$ cat src/rtl/grey_div_ctrl_pkg.sv
// Shared state encoding, default ratio and next-grey helper for the
// programmable grey tick sequencer.
package grey_div_ctrl_pkg;

    localparam logic [5:0] DEF_DIV = 6'd12;

    typedef enum logic [1:0] {
        STOP = 2'd0,
        RUN  = 2'd1,
        HALT = 2'd2
    } state_t;

    // Reflected-code successor: decode to binary, add one, re-encode.
    function automatic logic [5:0] f_grey6(input logic [5:0] g);
        logic [5:0] b;
        b[5] = g[5];
        for (int i = 4; i >= 0; i--) begin
            b[i] = b[i+1] ^ g[i];
        end
        b = b + 6'd1;
        return b ^ (b >> 1);
    endfunction

endpackage

$ cat src/rtl/grey_div_ctrl_grey_cnt6.sv
// Six-bit reflected-code tick counter; steps once per incr, clear has priority.
module grey_cnt6 (
    input  logic       clk,
    input  logic       rst,
    input  logic       incr,
    input  logic       clr,
    output logic [5:0] grey
);
    import grey_div_ctrl_pkg::*;

    // NOTE: sequential state is always written with <= so every flop samples pre-edge values.
    always_ff @(posedge clk) begin
        if (rst || clr) begin
            grey <= '0;
        end else if (incr) begin
            grey <= f_grey6(grey);
        end
    end

endmodule

$ cat src/rtl/grey_div_ctrl.sv
// Programmable clock divider issuing grey-counter ticks; ratio updates only at
// period boundaries. Optional `wrap` pulse enabled by GREY_DIV_CTRL_WRAP_EN.
module grey_div_ctrl #(
    parameter int               DIV_W   = 6,
    parameter logic [DIV_W-1:0] DEF_DIV = grey_div_ctrl_pkg::DEF_DIV
) (
`ifdef USE_POWER_PINS
    inout  wire              vccd1,
    inout  wire              vssd1,
`endif
    input  logic             clk,
    input  logic             rst,
    input  logic             run,
    input  logic             cfg_valid,
    input  logic [DIV_W-1:0] cfg_div,
    output logic             cfg_ready,
    input  logic             grey_clr,
    output logic             incr,
    output logic             busy,
    output logic [5:0]       grey
`ifdef GREY_DIV_CTRL_WRAP_EN
    ,
    output logic             wrap
`endif
);
    import grey_div_ctrl_pkg::*;

    state_t           state, state_nx;
    logic [DIV_W-1:0] r_cnt, r_div, cnt_nx, div_nx;
    logic             terminal, accept, clr_eff;

    assign terminal  = (r_cnt == r_div);
    assign cfg_ready = (state == STOP) || terminal;
    assign accept    = cfg_valid && cfg_ready;
    assign clr_eff   = grey_clr && (state == STOP);

    // A run request always wins; otherwise a draining period ends in STOP at its tick.
    always_comb begin
        // NOTE: every output gets a default first so no path leaves a latch behind.
        state_nx = state;
        cnt_nx   = r_cnt;
        div_nx   = accept ? cfg_div : r_div;
        case (state)
            STOP: begin
                cnt_nx = '0;
                if (run) state_nx = RUN;
            end
            RUN, HALT: begin
                cnt_nx = terminal ? '0 : r_cnt + 1'b1;
                if (run)           state_nx = RUN;
                else if (terminal) state_nx = STOP;
                else               state_nx = HALT;
            end
            default: begin
                state_nx = STOP;
                cnt_nx   = '0;
            end
        endcase
    end

    // incr and busy are looked ahead one edge so they line up with the cycle they describe.
    always_ff @(posedge clk) begin
        if (rst) begin
            state <= STOP;
            r_cnt <= '0;
            r_div <= DEF_DIV;
            incr  <= 1'b0;
            busy  <= 1'b0;
        end else begin
            state <= state_nx;
            r_cnt <= cnt_nx;
            r_div <= div_nx;
            incr  <= (state_nx != STOP) && (cnt_nx == div_nx);
            busy  <= (state_nx != STOP);
        end
    end

    grey_cnt6 u_grey (
        .clk  (clk),
        .rst  (rst),
        .incr (incr),
        .clr  (clr_eff),
        .grey (grey)
    );

`ifdef GREY_DIV_CTRL_WRAP_EN
    always_ff @(posedge clk) begin
        if (rst) begin
            wrap <= 1'b0;
        end else begin
            wrap <= incr && !clr_eff && (grey == 6'b100000);
        end
    end
`endif

endmodule

$ cat config.mk
export PLATFORM = asap7
export DESIGN_NAME = grey_div_ctrl
export DESIGN_NICKNAME = d
export VERILOG_FILES = /design/src/rtl/grey_div_ctrl_pkg.sv /design/src/rtl/grey_div_ctrl_grey_cnt6.sv /design/src/rtl/grey_div_ctrl.sv
export SDC_FILE = /design/constraint.sdc
export NUM_CORES = 1
export LEC_CHECK = 0
export BUFFER_PORTS_ARGS = -buffer_cell BUFx2_ASAP7_75t_R
export CAP_MARGIN = 20
export CORE_ASPECT_RATIO = 1.75
export CORE_UTILIZATION = 59
export CORNER = TC
export CTS_BUF_LIST = BUFx8_ASAP7_75t_R
export DETAILED_ROUTE_END_ITERATION = 10
export MAX_ROUTING_LAYER = M5
export PLACE_DENSITY = 0.83
export SLEW_MARGIN = 20
export SYNTH_ARGS = -nofsm -noshare
export SYNTH_HDL_FRONTEND = slang
export SYNTH_HIERARCHICAL = 1
export SYNTH_MINIMUM_KEEP_SIZE = 0
export SYNTH_SLANG_ARGS = --single-unit
$ cat constraint.sdc
# times in ps, capacitances in fF
create_clock -name clk -period 450 [get_ports clk]
set_input_delay 45 -clock clk [delete_from_list [all_inputs] [get_ports clk]]
set_output_delay 45 -clock clk [all_outputs]
set_load 1 [all_outputs]
==> metrics.txt <==
status complete, no violations; TNS Setup 0 ps; area grow syn2layout 15.9%; data required time of the worst path 483 ps; post-cts repair resize count 0; Root Driver BUFx8; row count 27; top-count cell post-synth DFFHQNx1; Initial Util 61.5%; Die H 9.53 microns; Post-DP HPWL 282 microns; hold path start rst; top post-synthesis cells by count DFFHQNx1 (22), INVx1 (20), AND3x1 (18); layout net count 178; vias in the first global route 1,333; Worst path top cell family by delay simple AND/OR/NAND/NOR gates; FF+latch count, synth 22; ant diodes 0; final worst-path cycle share 78.8%; io pins 20; RSZ-0062 raised after global routing no; critical path launch point type flop; Warnings, synthesis 33; Synth cell types 31; via count 1,293; 1st-iter DRT viols 17; Final Wtd Congestion 0.544; Setup Skew 1.79 ps; worst r2r path cells 8; r2r setup slk 96 ps; Worst slew margin 66.9%; Mapped Nets 160; r2r startpoint r_cnt[0]; Finished Layout Cells 220; Synth async-reset ratio 0%; Routed WL per cell 1.57 microns; CP endpoint incr; crit-path cells XOR2x1 -> OR4x1 -> OA21x2 -> INVx6 -> AO21x2 -> AND4x1 -> OA211x2 -> AND5x2; top-area cell type share of the netlist area 33.5%; Seq/Total Area, Yosys 33.5%; top cells by area, synth DFFHQNx1 (34%), AND3x1 (8.2%), XOR2x2 (5.0%), INVx1 (4.6%), NAND2x1 (3.7%); CTS tree built; clock latency on the worst-skew pair 45 ps; Detail Route Antenna Nets 0; Final Max Slew Viols 0; Die W 6.30 microns; Overflow after GRT 0; core box area 31.1 sq um; CTS clk-pin slew, worst paths 16 ps; TritonCTS Buffers 3; final setup violation count 0; worst setup path startpoint r_cnt[0]; Netlist Area Pre-Place 19.1 sq um; CP Depth 8; maxcap violations 0; DR vias/cell 5.88; share of cells above drive strength 1 31.9%; Placement Setup Slack 95.2 ps; Fmax 2820 MHz; Final Hold Fails 0; Design Power 0.131 mW; largest net degree at the start of global routing 18; H-tree levels 1; Final WS setup 95.6 ps; TritonRoute pass-1 iters 3; Syn Area/Cell 0.128 sq um; final WL 346 microns; HP Class input pin to flop; die area 60.1 sq um; slowest cell on the critical path DFFHQNx1; main flop type after synthesis DFFHQNx1; CP Capture Type flop; Power Dens Cells 5920 nW/um^2; cell count after synthesis 149; maximum vdd drop 2.47 mV; Crit Reg-Reg Endpoint incr; Tmin final 354 ps; hold_buf cts 0; Slew @ Worst Pin 106 ps; port bufs 19; Residual DRC 0; Worst path max stage delay 80 ps; Crit path buffers/inverters 1; cell taking the most area after synthesis DFFHQNx1; Worst Path Arrival 388 ps; CP Class flop to flop; crit path max fanout 10; setup bufs post-CTS 0; clk buf depth 2; wire length of the first global-routing pass 580 microns; dpl cells 216; CTS Sinks 22; Leak 19.0 nW; Total GRT Usage 9.78%
## worst reg2reg max path: cells and delay by family, from the launching register on
kind,cells,stage delay (ps)
AO/OA/AOI/OAI,3,97
buffers and inverters,1,17
XOR/XNOR,1,39
AND/OR/NAND/NOR,3,109
flip-flops,1,80
## state kept, by name, summed over array words and instances (netlist names)
name / flops
u_grey/grey: 6
r_div: 6
incr: 1
busy: 1
state: 2
r_cnt: 6
## metrics by stage
stage / util (%) / hold slack, ps / area, sq um
2_1_floorplan: - / 39.7 / 19.1
3_3_place_gp: 69.1 / 67.3 / 21.5
3_5_place_dp: 69.1 / 68.8 / 21.5
4_1_cts: 71.3 / 19.6 / 22.2
5_1_grt: 71.3 / 20.4 / 22.2
6_report: 71.3 / 20.1 / 22.2
## layer usage
metal | vias to the layer above | routed length, microns | track usage (%)
M2 | 692 | 114 | 12.8
M1 | 535 | - | -
M7 | - | 0 | -
M5 | 0 | 10 | 2.90
M3 | 53 | 208 | 19.0
M4 | 13 | 12 | 1.09
M6 | 0 | 0 | -
## cell type report
cell class              count  area [sq um]
multi-input cells         100          11.1
repair buffers             19          1.39
fillers                   171          8.92
clock buffers               4         0.700
well taps                  54          1.57
flip-flops and latches     22          6.42
inverters                  21         0.991
## power by group
part | internal [mW] | switching (mW) | total [mW] | leakage (nW)
combinational | 0.00972 | 0.0112 | 0.0209 | 13.2
sequential | 0.0603 | 0.00192 | 0.0622 | 4.87
clock | 0.0301 | 0.0180 | 0.0482 | 0.955
## cell usage in the layout (no fill, tap or decap), types with 3 or more instances in the layout
cell type   n
AND4x1      6
XNOR2x1     3
DFFHQNx1   22
AOI21x1     4
INVx1      20
OAI21x1     4
AND3x1     18
OR4x1       4
XNOR2x2     4
NOR2x1      5
XOR2x2      6
OR3x1       8
AND2x2      5
OA211x2     3
BUFx8       4
OA21x2      4
NAND2x1     8
AO21x1      4
BUFx2      19
## logic make-up after synthesis
logic type | Yosys count | synth area share (%)
simple gates | 59 | 29.3
compound gates | 27 | 16.8
buf+inv | 27 | 8.38
flops | 22 | 33.5
xor+xnor | 14 | 12.0
## worst min path at each step
stage                     to  slack (ps)  depth (start not counted)
floorplan           r_div[1]          40                          1
global placement    r_div[1]          67                          2
detailed placement  r_div[1]          69                          2
CTS                 r_div[1]          20                          2
global route        r_div[1]          20                          2
finish              r_div[1]          20                          2
Power figures use the tool's default switching activity.
